$ cat src/rtl/seq_mul32.sv
`default_nettype none
// +----------------------------------------------------------------------------+
// | Module  : seq_mul32                                                        |
// | Brief   : Shift-add multiplier, one multiplier bit per clock, toggle       |
// |           handshake (pending while run_in != run_out). Optional macro      |
// |           MUL_OVF_EN adds the ovf output (high-half significance flag).    |
// | Revision: 1.0 - initial release                                            |
// +----------------------------------------------------------------------------+
module seq_mul32 #(
  parameter int WIDTH = 32
) (
  input  logic               clk,
  input  logic               reset,
  input  logic [WIDTH-1:0]   a,
  input  logic [WIDTH-1:0]   b,
  input  logic               signed_mul,
  input  logic               run_in,
  output logic               run_out,
`ifdef MUL_OVF_EN
  output logic               ovf,
`endif
  output logic [2*WIDTH-1:0] p
);

  localparam int               c_CNT_W    = $clog2(WIDTH) + 1;
  localparam logic [c_CNT_W-1:0] c_CNT_LAST = c_CNT_W'(WIDTH);

  localparam logic [1:0] c_IDLE = 2'd0;
  localparam logic [1:0] c_BUSY = 2'd1;
  localparam logic [1:0] c_DONE = 2'd2;

  logic [1:0]           r_state;
  logic [c_CNT_W-1:0]   r_cnt;
  logic [2*WIDTH-1:0]   r_ma;
  logic [WIDTH-1:0]     r_mb;
  logic                 r_neg;
  logic [2*WIDTH-1:0]   r_acc;
  logic                 r_run_out;
  logic [2*WIDTH-1:0]   r_p;

  logic [WIDTH-1:0]     w_a_mag;
  logic [WIDTH-1:0]     w_b_mag;
  logic [2*WIDTH-1:0]   w_res;

  // Negating the most negative value yields the same bit pattern, which is
  // exactly its magnitude when read as unsigned.
  assign w_a_mag = (signed_mul & a[WIDTH-1]) ? (~a + 1'b1) : a;
  assign w_b_mag = (signed_mul & b[WIDTH-1]) ? (~b + 1'b1) : b;
  assign w_res   = r_neg ? ({(2*WIDTH){1'b0}} - r_acc) : r_acc;

`ifdef MUL_OVF_EN
  logic r_sgn;
  logic r_ovf;
  logic w_ovf;

  assign w_ovf = r_sgn ? (w_res[2*WIDTH-1:WIDTH] != {WIDTH{w_res[WIDTH-1]}})
                       : (|w_res[2*WIDTH-1:WIDTH]);
  assign ovf   = r_ovf;

  always_ff @(posedge clk) begin
    if (reset) begin
      r_sgn <= 1'b0;
      r_ovf <= 1'b0;
    end else begin
      if (r_state == c_IDLE && run_in != r_run_out) begin
        r_sgn <= signed_mul;
      end
      if (r_state == c_DONE) begin
        r_ovf <= w_ovf;
      end
    end
  end
`endif

  // The multiplicand is kept pre-shifted so each step adds it directly.
  // BUSY spends one extra edge after the last bit so completion lands
  // WIDTH+2 edges after capture.
  always_ff @(posedge clk) begin
    if (reset) begin
      r_state   <= c_IDLE;
      r_cnt     <= '0;
      r_ma      <= '0;
      r_mb      <= '0;
      r_neg     <= 1'b0;
      r_acc     <= '0;
      r_run_out <= 1'b0;
      r_p       <= '0;
    end else begin
      case (r_state)
        c_IDLE: begin
          if (run_in != r_run_out) begin
            r_ma    <= {{WIDTH{1'b0}}, w_a_mag};
            r_mb    <= w_b_mag;
            r_neg   <= signed_mul & (a[WIDTH-1] ^ b[WIDTH-1]);
            r_acc   <= '0;
            r_cnt   <= '0;
            r_state <= c_BUSY;
          end
        end
        c_BUSY: begin
          if (r_cnt == c_CNT_LAST) begin
            r_state <= c_DONE;
          end else begin
            if (r_mb[0]) begin
              r_acc <= r_acc + r_ma;
            end
            r_ma  <= r_ma << 1;
            r_mb  <= r_mb >> 1;
            r_cnt <= r_cnt + 1'b1;
          end
        end
        c_DONE: begin
          r_p       <= w_res;
          r_run_out <= ~r_run_out;
          r_state   <= c_IDLE;
        end
        default: begin
          r_state <= c_IDLE;
        end
      endcase
    end
  end

  assign run_out = r_run_out;
  assign p       = r_p;

endmodule
`default_nettype wire

$ cat config.mk
export PLATFORM = asap7
export DESIGN_NAME = seq_mul32
export DESIGN_NICKNAME = d
export VERILOG_FILES = /design/src/rtl/seq_mul32.sv
export SDC_FILE = /design/constraint.sdc
export NUM_CORES = 1
export LEC_CHECK = 0
export BUFFER_PORTS_ARGS = -buffer_cell BUFx2_ASAP7_75t_R
export CORE_MARGIN = 1.5
export CORE_UTILIZATION = 35
export CORNER = TC
export CTS_BUF_LIST = BUFx4_ASAP7_75t_R BUFx8_ASAP7_75t_R
export DETAILED_ROUTE_END_ITERATION = 8
export GPL_TIMING_DRIVEN = 1
export PLACE_DENSITY = 0.61
export SYNTH_ARGS = -nofsm -noshare
export SYNTH_HDL_FRONTEND = slang
export SYNTH_SLANG_ARGS = --single-unit
$ cat constraint.sdc
# times in ps, capacitances in fF
create_clock -name clk -period 1340 [get_ports clk]
set_input_delay 134 -clock clk [delete_from_list [all_inputs] [get_ports clk]]
set_output_delay 134 -clock clk [all_outputs]
set_load 5 [all_outputs]
==> reports/results.ini, run 1 <==
[die]
pin_count = 133
die_w_um = 31.5
core_area_um2 = 807
start_util_pct = 35.2
die_height_um = 31.5
dieArea_um2 = 992
num_rows = 105

[sta]
rsz0062_at_grt = false
drv_slew = 0
slew_headroom_pct = 20.6
worst_pin_slew_ps = 254
hold_ws_ps = 55.0
fin_crit_sh_pct = 47.3
hold_viol_final = 0
setup_slack_ps = 706
totalNegativeSetupSlack_ps = 0
fmax_mhz = 1580
setup_viol = 0
skew_ps = 6.09
period_needed_ps = 634

[pwr]
peakVddDrop_mv = 0.704
total_power_mw = 0.667
power_density_mw_per_mm2 = 2270
leakage_nw = 284

[cells_and_area]
multi_input_area_um2 = 193
layout-drive-gt1-share_pct = 40.6
layout.nets = 2342
diodes = 0
n_fill_cell = 3859
seqCellArea_um2 = 68.3
areaGrowthSynthToFinish_pct = 3.64

[route]
drt-initial-drc-count = 518
num_vias = 21300
drc = 0
routedWlPerCell_um = 2.82
via_per_inst = 8.31
ant_nets = 0
routed_wl_um = 7210
drtPass1Iterations = 6

[synthesis]
synthFlopType = DFFHQNx1
syn_area_um2 = 284
yosys.area.top_type_share_pct = 24.0
synth_area_per_cell_um2 = 0.123
yosysUniqueCellTypes = 47
async_flop_share_pct = 0
synth_cells = 2315
syn-num-nets = 2384
yosys_warnings = 1
synthMostInstantiatedCell = AO21x1
yosysTopAreaCell = DFFHQNx1
yosys-top-cells-area = DFFHQNx1 (24%), AO21x1 (7.3%), XOR2x2 (6.7%), XNOR2x2 (5.8%), OA211x2 (5.5%)
netlist_top_cells_count = AO21x1 (236), DFFHQNx1 (234), BUFx2 (205)
yosysSeqAreaShare_pct = 24.0
ys_seq_elements = 234

[clocking]
cts_setup_buffers = 0
numCtsBuffers = 34
cts_tree = built
hold_buffers = 0
ctsLongestPathBuffers = 3
ctsHtreeMaxLevel = 2
clk_pin_slew_ps = 15
insertion_delay_ps = 85
root_buffer = BUFx8
cts_num_sinks = 234
cts.repair.resized = 0

[critical_path]
cp.required_ps = 1402
worst-path-buf-inv = 3
cpMaxStageDelayCell = DFFHQNx2
r2r-end = r_ma[41]$_SDFFE_PP0P_
arrival_ps = 696
critPathMaxStageDelay_ps = 115
reg2regPathDepth = 8
crit_path_start_kind = register
critPathMaxFanout = 49
crit_family = simple AND/OR/NAND/NOR gates
cp_cell_sequence = INVx1 -> NAND2x1 -> BUFx3 -> OR2x2 -> AND2x2 -> NAND2x1 -> BUFx3 -> OAI22x1
cp-end-kind = register
r2r-start = r_state[0]$_SDFFE_PP0P_
crit_type = reg -> reg
ff2ff_setup_slack_ps = 706

[placement]
post-place-ws_ps = 722
io_buffers = 132
place.gp.congestion = 0.647
hpwl_um = 5460

[worst_hold_path]
hold_start = r_mb[31]$_SDFFE_PP0P_
min_to = r_mb[31]$_SDFFE_PP0P_
hold_path_class = reg -> reg
whs_path_depth = 1

[grt]
grt_pass1_wl_um = 10800
grt_overflow = 0
track_usage_pct = 8.43
grt_pass1_vias = 19000
grt_max_degree = 70

[status]
outcome = completed

[job]
max_cap_violations = 0

==> cell families (layout without fill, tap and decap cells) <==
| family | count (synthesis) | in the layout | share of synthesized area [%] |
|---|---|---|---|
| AO/OA/AOI/OAI | 792 | 792 | 31.6 |
| XOR/XNOR | 227 | 227 | 12.8 |
| adder cells (fa/ha/maj) | 38 | 38 | 1.78 |
| buffers and inverters | 363 | 343 | 8.04 |
| flip-flops | 234 | 234 | 24.0 |
| AND/OR/NAND/NOR | 661 | 661 | 21.7 |
==> cell usage in the layout, fill, tap and decap left out, drive strengths merged, types with 3 or more instances in the layout <==
master / instances
AND2: 109
AND3: 88
AND4: 74
AND5: 8
AO21: 238
AO211: 3
AO22: 11
AO221: 28
AO32: 8
AOI21: 33
AOI211: 25
AOI22: 11
AOI221: 4
BUF: 194
DFFHQN: 234
INV: 149
MAJ: 37
NAND2: 118
NAND3: 8
NOR2: 73
NOR3: 11
OA21: 125
OA211: 134
OA22: 18
OA221: 4
OA31: 4
OAI21: 100
OAI22: 45
OR2: 60
OR3: 84
OR4: 19
OR5: 9
XNOR2: 108
XOR2: 119
==> report_power, final <==
part	internal (mW)	switching (mW)
clock network	0.116	0.0825
logic	0.104	0.104
registers	0.227	0.0327
total	0.448	0.220
==> final cells by class <==
type,instances,area share [%]
flip-flops and latches,234,23.2
multi-input cells,1718,65.6
clock buffers,50,2.72
clock inverters,8,0.203
repair buffers,144,3.62
well taps,263,2.60
inverters,141,2.10
==> flip-flops by register name, indices dropped and copies added, names as in the netlist <==
| signal | cells |
|---|---|
| p | 64 |
| r_acc | 64 |
| r_ma | 64 |
| r_mb | 32 |
| r_cnt | 6 |
| r_state | 2 |
| r_neg | 1 |
| run_out | 1 |
==> per-stage QoR <==
stage | cell area [µm²] | utilization (%) | instances
floorplan | 284 | - | 2315
global placement | 286 | 35.4 | 2500
detailed placement | 286 | 35.4 | 2500
global route | 294 | 36.5 | 2558
CTS | 294 | 36.5 | 2558
finish | 294 | 36.5 | 2558
==> worst reg2reg max path: stages (launching register included) <==
cell,delay (ps)
DFFHQNx2,115
INVx1,59
NAND2x1,32
BUFx3,71
OR2x2,58
AND2x2,85
NAND2x1,60
BUFx3,73
OAI22x1,60
==> per-layer routing <==
metal | part of all wire [%] | routed length (µm) | global-route usage [%] | vias up
M1 | - | - | - | 8105
M2 | 41 | 2940 | 20.3 | 11800
M3 | 48 | 3430 | 16.7 | 1187
M4 | 9.3 | 672 | 2.26 | 151
M5 | 2.3 | 165 | 1.62 | 3
M6 | 0 | 0 | 0 | 0
M7 | 0 | 0 | 0 | -
==> worst max-delay path by stage <==
stage,endpoint,start,cells past startpoint
after CTS,r_ma[48]$_SDFFE_PP0P_,r_state[0]$_SDFFE_PP0P_,8
final,r_ma[41]$_SDFFE_PP0P_,r_state[0]$_SDFFE_PP0P_,8
after detailed placement,r_ma[47]$_SDFFE_PP0P_,run_in,8
after floorplan,r_ma[28]$_SDFFE_PP0P_,a[3],8
after global placement,r_ma[48]$_SDFFE_PP0P_,run_in,8
after global routing,r_ma[44]$_SDFFE_PP0P_,r_state[0]$_SDFFE_PP0P_,8
(Power assumes the default switching activity.)
==> inputs of run 2 (changes only) <==
clock period = 600 ps   (was 1340 ps; I/O delays follow)
==> run 2 against run 1 <==
Effect of this change: register-to-register slack worse by 590 ps; sequential cell count unchanged; clock power increased by 130%; sequential power up 120%; first-iteration DRC count is 2.3% lower; clock skew rose by 1.1 ps; largest power group unchanged; critical path type unchanged; hold slack got worse by 41 ps; critical path depth rose by 3; fmax up 30%.
==> reports/results.ini, run 2 (same netlist as run 1, synthesis figures left out) <==
[clocking]
clk_pin_slew_ps = 14
cts_num_sinks = 234
numCtsBuffers = 34
cts_setup_buffers = 0
root_buffer = BUFx8
cts_tree = built
insertion_delay_ps = 86
hold_buffers = 0
ctsHtreeMaxLevel = 2
cts.repair.resized = 0
ctsLongestPathBuffers = 3

[critical_path]
critPathMaxStageDelay_ps = 82
critPathMaxFanout = 9
crit_path_start_kind = register
crit_family = compound AO/OA/AOI/OAI gates
cp_cell_sequence = NOR2x1 -> FAx1 -> OA211x2 -> OR3x1 -> OA221x2 -> OA221x2 -> OA21x2 -> OA21x2 -> OR5x1 -> NAND3x1 -> AO221x1
worst-path-buf-inv = 0
cpMaxStageDelayCell = DFFHQNx1
ff2ff_setup_slack_ps = 112
cp.required_ps = 671
arrival_ps = 558
crit_type = reg -> reg
cp-end-kind = register

[route]
drc = 0
drt-initial-drc-count = 506
ant_nets = 0
via_per_inst = 8.43
routedWlPerCell_um = 2.85
num_vias = 21800
routed_wl_um = 7360
drtPass1Iterations = 4

[placement]
hpwl_um = 5570
dp.cells = 2519
post_dp_cell_area_um2 = 288
io_buffers = 132
place.gp.congestion = 0.607

[die]
core_area_um2 = 807
pin_count = 133
start_util_pct = 35.2
num_rows = 105
die_height_um = 31.5
die_w_um = 31.5
dieArea_um2 = 992

[grt]
grt_pass1_vias = 19200
grt_max_degree = 83
track_usage_pct = 8.57
grt_overflow = 0
grt_pass1_wl_um = 10900

[cells_and_area]
layout_common_cells = AO21x1 (236), DFFHQNx1 (232), INVx1 (139)
diodes = 0
layout.nets = 2361
areaGrowthSynthToFinish_pct = 4.35
layout-drive-gt1-share_pct = 41.2
stdcell_count = 2581
final_common_cell = AO21x1
final_area_um2 = 297

[sta]
period_needed_ps = 488
fin_crit_sh_pct = 81.3
hold_viol_final = 0
worst_pin_slew_ps = 264
skew_ps = 7.20
rsz0062_at_grt = false
fmax_mhz = 2050
hold_ws_ps = 14.2
slew_headroom_pct = 17.6
totalNegativeSetupSlack_ps = 0
setup_viol = 0
drv_slew = 0

[worst_hold_path]
hold_path_class = in -> reg

[pwr]
peakVddDrop_mv = 1.95
leakage_nw = 288
power_density_mw_per_mm2 = 5050

[job]
max_cap_violations = 0

[status]
outcome = completed

==> run 2: cell count changes in the layout (fill, tap and decap cells not counted) <==
| cell | delta |
|---|---|
| BUFx3 | +15 |
| BUFx6f | +4 |
| BUFx8 | -1 |
| INVx2 | +4 |
| INVx4 | +2 |
| INVx5 | -1 |
==> run 2: worst min-delay path: cells and delay by family <==
family / cells / cell delay [ps]
AOI/OAI and AO/OA: 2 / 28
buffers and inverters: 1 / 22
==> run 2: final timing paths <==
kind | end | from | cells after the start
max | r_acc[48]$_SDFFE_PP0P_ | r_acc[0]$_SDFFE_PP0P_ | 11
min | r_mb[31]$_SDFFE_PP0P_ | signed_mul | 3
max reg2reg | r_acc[48]$_SDFFE_PP0P_ | r_acc[0]$_SDFFE_PP0P_ | 11
min reg2reg | r_mb[9]$_SDFFE_PP0P_ | r_mb[9]$_SDFFE_PP0P_ | 1
==> run 2: per-stage QoR <==
stage / total power [mW] / setup WS, ps / util (%)
after floorplan: 0.996 / 148 / -
after global placement: 1.06 / 113 / 35.7
after detailed placement: 1.06 / 113 / 35.7
after CTS: 1.50 / 114 / 36.8
after global routing: 1.54 / 95.5 / 36.8
final: 1.50 / 112 / 36.8
==> run 2: metal layers <==
| layer | GRT usage [%] | routed length [µm] | vias up |
|---|---|---|---|
| M2 | 20.6 | 2950 | 12200 |
| M6 | 0 | 0 | 0 |
| M1 | - | - | 8150 |
| M4 | 2.33 | 739 | 166 |
| M7 | 0.0112 | 0 | - |
| M3 | 17.2 | 3520 | 1294 |
| M5 | 1.36 | 143 | 0 |
==> run 2: report_power, final <==
group          internal [mW]  total (mW)  switching [mW]  leakage, nW
clock                  0.255       0.446           0.191         11.4
sequential             0.508       0.575          0.0673         51.8
combinational          0.236       0.476           0.240          225
==> run 2: area by class of cell <==
| cell class | instances | area (µm²) |
|---|---|---|
| clock buffers | 49 | 7.84 |
| clock inverters | 13 | 0.904 |
| fillers | 3854 | 510 |
| inverters | 141 | 6.20 |
| multi-input cells | 1718 | 193 |
| flip-flops and latches | 234 | 68.3 |
| well taps | 263 | 7.67 |
| repair buffers | 163 | 12.6 |
==> inputs of run 3 (changes only) <==
clock period = 454 ps   (was 600 ps; I/O delays follow)
==> run 3 against run 2 <==
Effect of this change: setup slack got worse by 100 ps; clock power rose by 33%; critical path type unchanged; final cell count rose by 4.0%; sequential share of layout area fell by 0.76 points; critical path depth fell by 1; die area did not move.
==> reports/results.ini, run 3 (same netlist as run 1, synthesis figures left out) <==
[sta]
slew_headroom_pct = 46.5
fin_crit_sh_pct = 97.4
drv_slew = 0
hold_viol_final = 0
skew_ps = 7.78
worst_pin_slew_ps = 171
period_needed_ps = 442
fmax_mhz = 2260
totalNegativeSetupSlack_ps = 0
setup_viol = 0
rsz0062_at_grt = false

[cells_and_area]
layout-drive-gt1-share_pct = 43.8
stdcell_count = 2685
layout_common_cells = AO21x1 (236), DFFHQNx1 (232), BUFx2 (139)
final_area_um2 = 307
layout.nets = 2467
n_fill_cell = 3980
areaGrowthSynthToFinish_pct = 7.92
diodes = 0
final_core_util_pct = 38.0
final_common_cell = AO21x1

[placement]
dp.cells = 2620
io_buffers = 132
post_dp_cell_area_um2 = 297
hpwl_um = 5910
place.gp.congestion = 0.611

[route]
ant_nets = 0
drt-initial-drc-count = 442
drtPass1Iterations = 4
highest_layer = M5
routed_wl_um = 7660
m2_length_um = 3050
via_per_inst = 8.26
dr_wl_m4_um = 829
routedWlPerCell_um = 2.85
num_vias = 22200
drc = 0
routed-wl-m3_um = 3630

[clocking]
ctsHtreeMaxLevel = 1
root_buffer = BUFx8
cts_tree = built
cts_num_sinks = 234
clk_pin_slew_ps = 15
insertion_delay_ps = 90
ctsLongestPathBuffers = 3
numCtsBuffers = 31

[grt]
grt_pass1_vias = 19600
track_usage_pct = 8.88
grt_max_degree = 59
grt_overflow = 0
grt_pass1_wl_um = 11300

[die]
die_height_um = 31.5
core_area_um2 = 807
pin_count = 133
start_util_pct = 35.2
num_rows = 105
die_w_um = 31.5
dieArea_um2 = 992

[critical_path]
critPathMaxFanout = 7
arrival_ps = 525
r2r-start = r_acc[1]$_SDFFE_PP0P_
ff2ff_setup_slack_ps = 12
reg2regPathDepth = 10
crit_type = reg -> reg
cp.required_ps = 536
r2r-end = p[60]$_SDFFE_PP0P_
cp-end-kind = register
crit_path_start_kind = register

[worst_hold_path]
min_to = r_ma[0]$_SDFFE_PP0P_
hold_path_class = in -> reg
hold_start = a[0]
whs_path_depth = 3

[pwr]
leakage_nw = 309
peakVddDrop_mv = 2.50
power_density_mw_per_mm2 = 6690
total_power_mw = 2.05

[job]
max_cap_violations = 0

[status]
outcome = completed

-- run 3: timing repair --
action                                  4_1_cts  5_1_grt
hold buffers                                  7        0
hold endpoints to repair                      6        0
setup buffers                                 0        1
endpoints found under the setup margin        0        5
resized for setup                             0        3
-- run 3: cell type report --
cell class | instances | area [µm²] | share of cell area [%]
sequential | 234 | 68.3 | 22.3
clock inverter | 7 | 0.525 | 0.171
clock buffer | 50 | 8.24 | 2.69
multi-input combinational | 1718 | 193 | 63.0
tap | 263 | 7.67 | 2.50
timing repair buffer | 272 | 22.6 | 7.38
inverter | 141 | 6.23 | 2.03
-- run 3: power by group --
group          leakage (nW)  internal (mW)  switching [mW]
registers              51.8          0.670          0.0416
clock network          11.7          0.351           0.243
logic                   245          0.358           0.387
total                   309           1.38           0.672
-- run 3: metal layers --
| metal | global-route usage (%) | vias to the layer above |
|---|---|---|
| M7 | 0 | - |
| M4 | 2.35 | 146 |
| M1 | - | 8358 |
| M6 | 0 | 0 |
| M5 | 1.32 | 0 |
| M3 | 17.8 | 1355 |
| M2 | 21.5 | 12300 |
-- run 3: how the worst max path moves through the flow --
stage / depth (start not counted) / start / endpoint / slack, ps
4_1_cts: 12 / r_ma[1]$_SDFFE_PP0P_ / r_acc[56]$_SDFFE_PP0P_ / 8
5_1_grt: 10 / r_acc[1]$_SDFFE_PP0P_ / p[61]$_SDFFE_PP0P_ / 0.6
2_1_floorplan: 12 / r_acc[1]$_SDFFE_PP0P_ / r_acc[48]$_SDFFE_PP0P_ / 2
3_3_place_gp: 11 / r_acc[1]$_SDFFE_PP0P_ / r_acc[48]$_SDFFE_PP0P_ / 10
3_5_place_dp: 11 / r_acc[1]$_SDFFE_PP0P_ / r_acc[48]$_SDFFE_PP0P_ / 10
6_report: 10 / r_acc[1]$_SDFFE_PP0P_ / p[60]$_SDFFE_PP0P_ / 12
-- run 3: worst max-delay path, cell delays in order (launching register included) --
cell      delay (ps)
DFFHQNx1          58
BUFx3             29
AND5x2            47
AND4x2            46
AND3x2            40
AND3x2            35
AND5x2            47
AND3x1            38
AO21x1            28
XNOR2x2           37
AO21x2            24
-- run 3: metrics by stage --
stage          setup WS, ps  hold WS (ps)
2_1_floorplan          1.59          52.1
6_report               11.9          7.87
3_3_place_gp           9.67          53.1
3_5_place_dp           9.79          53.8
5_1_grt               0.648          1.87
4_1_cts                8.02          1.79
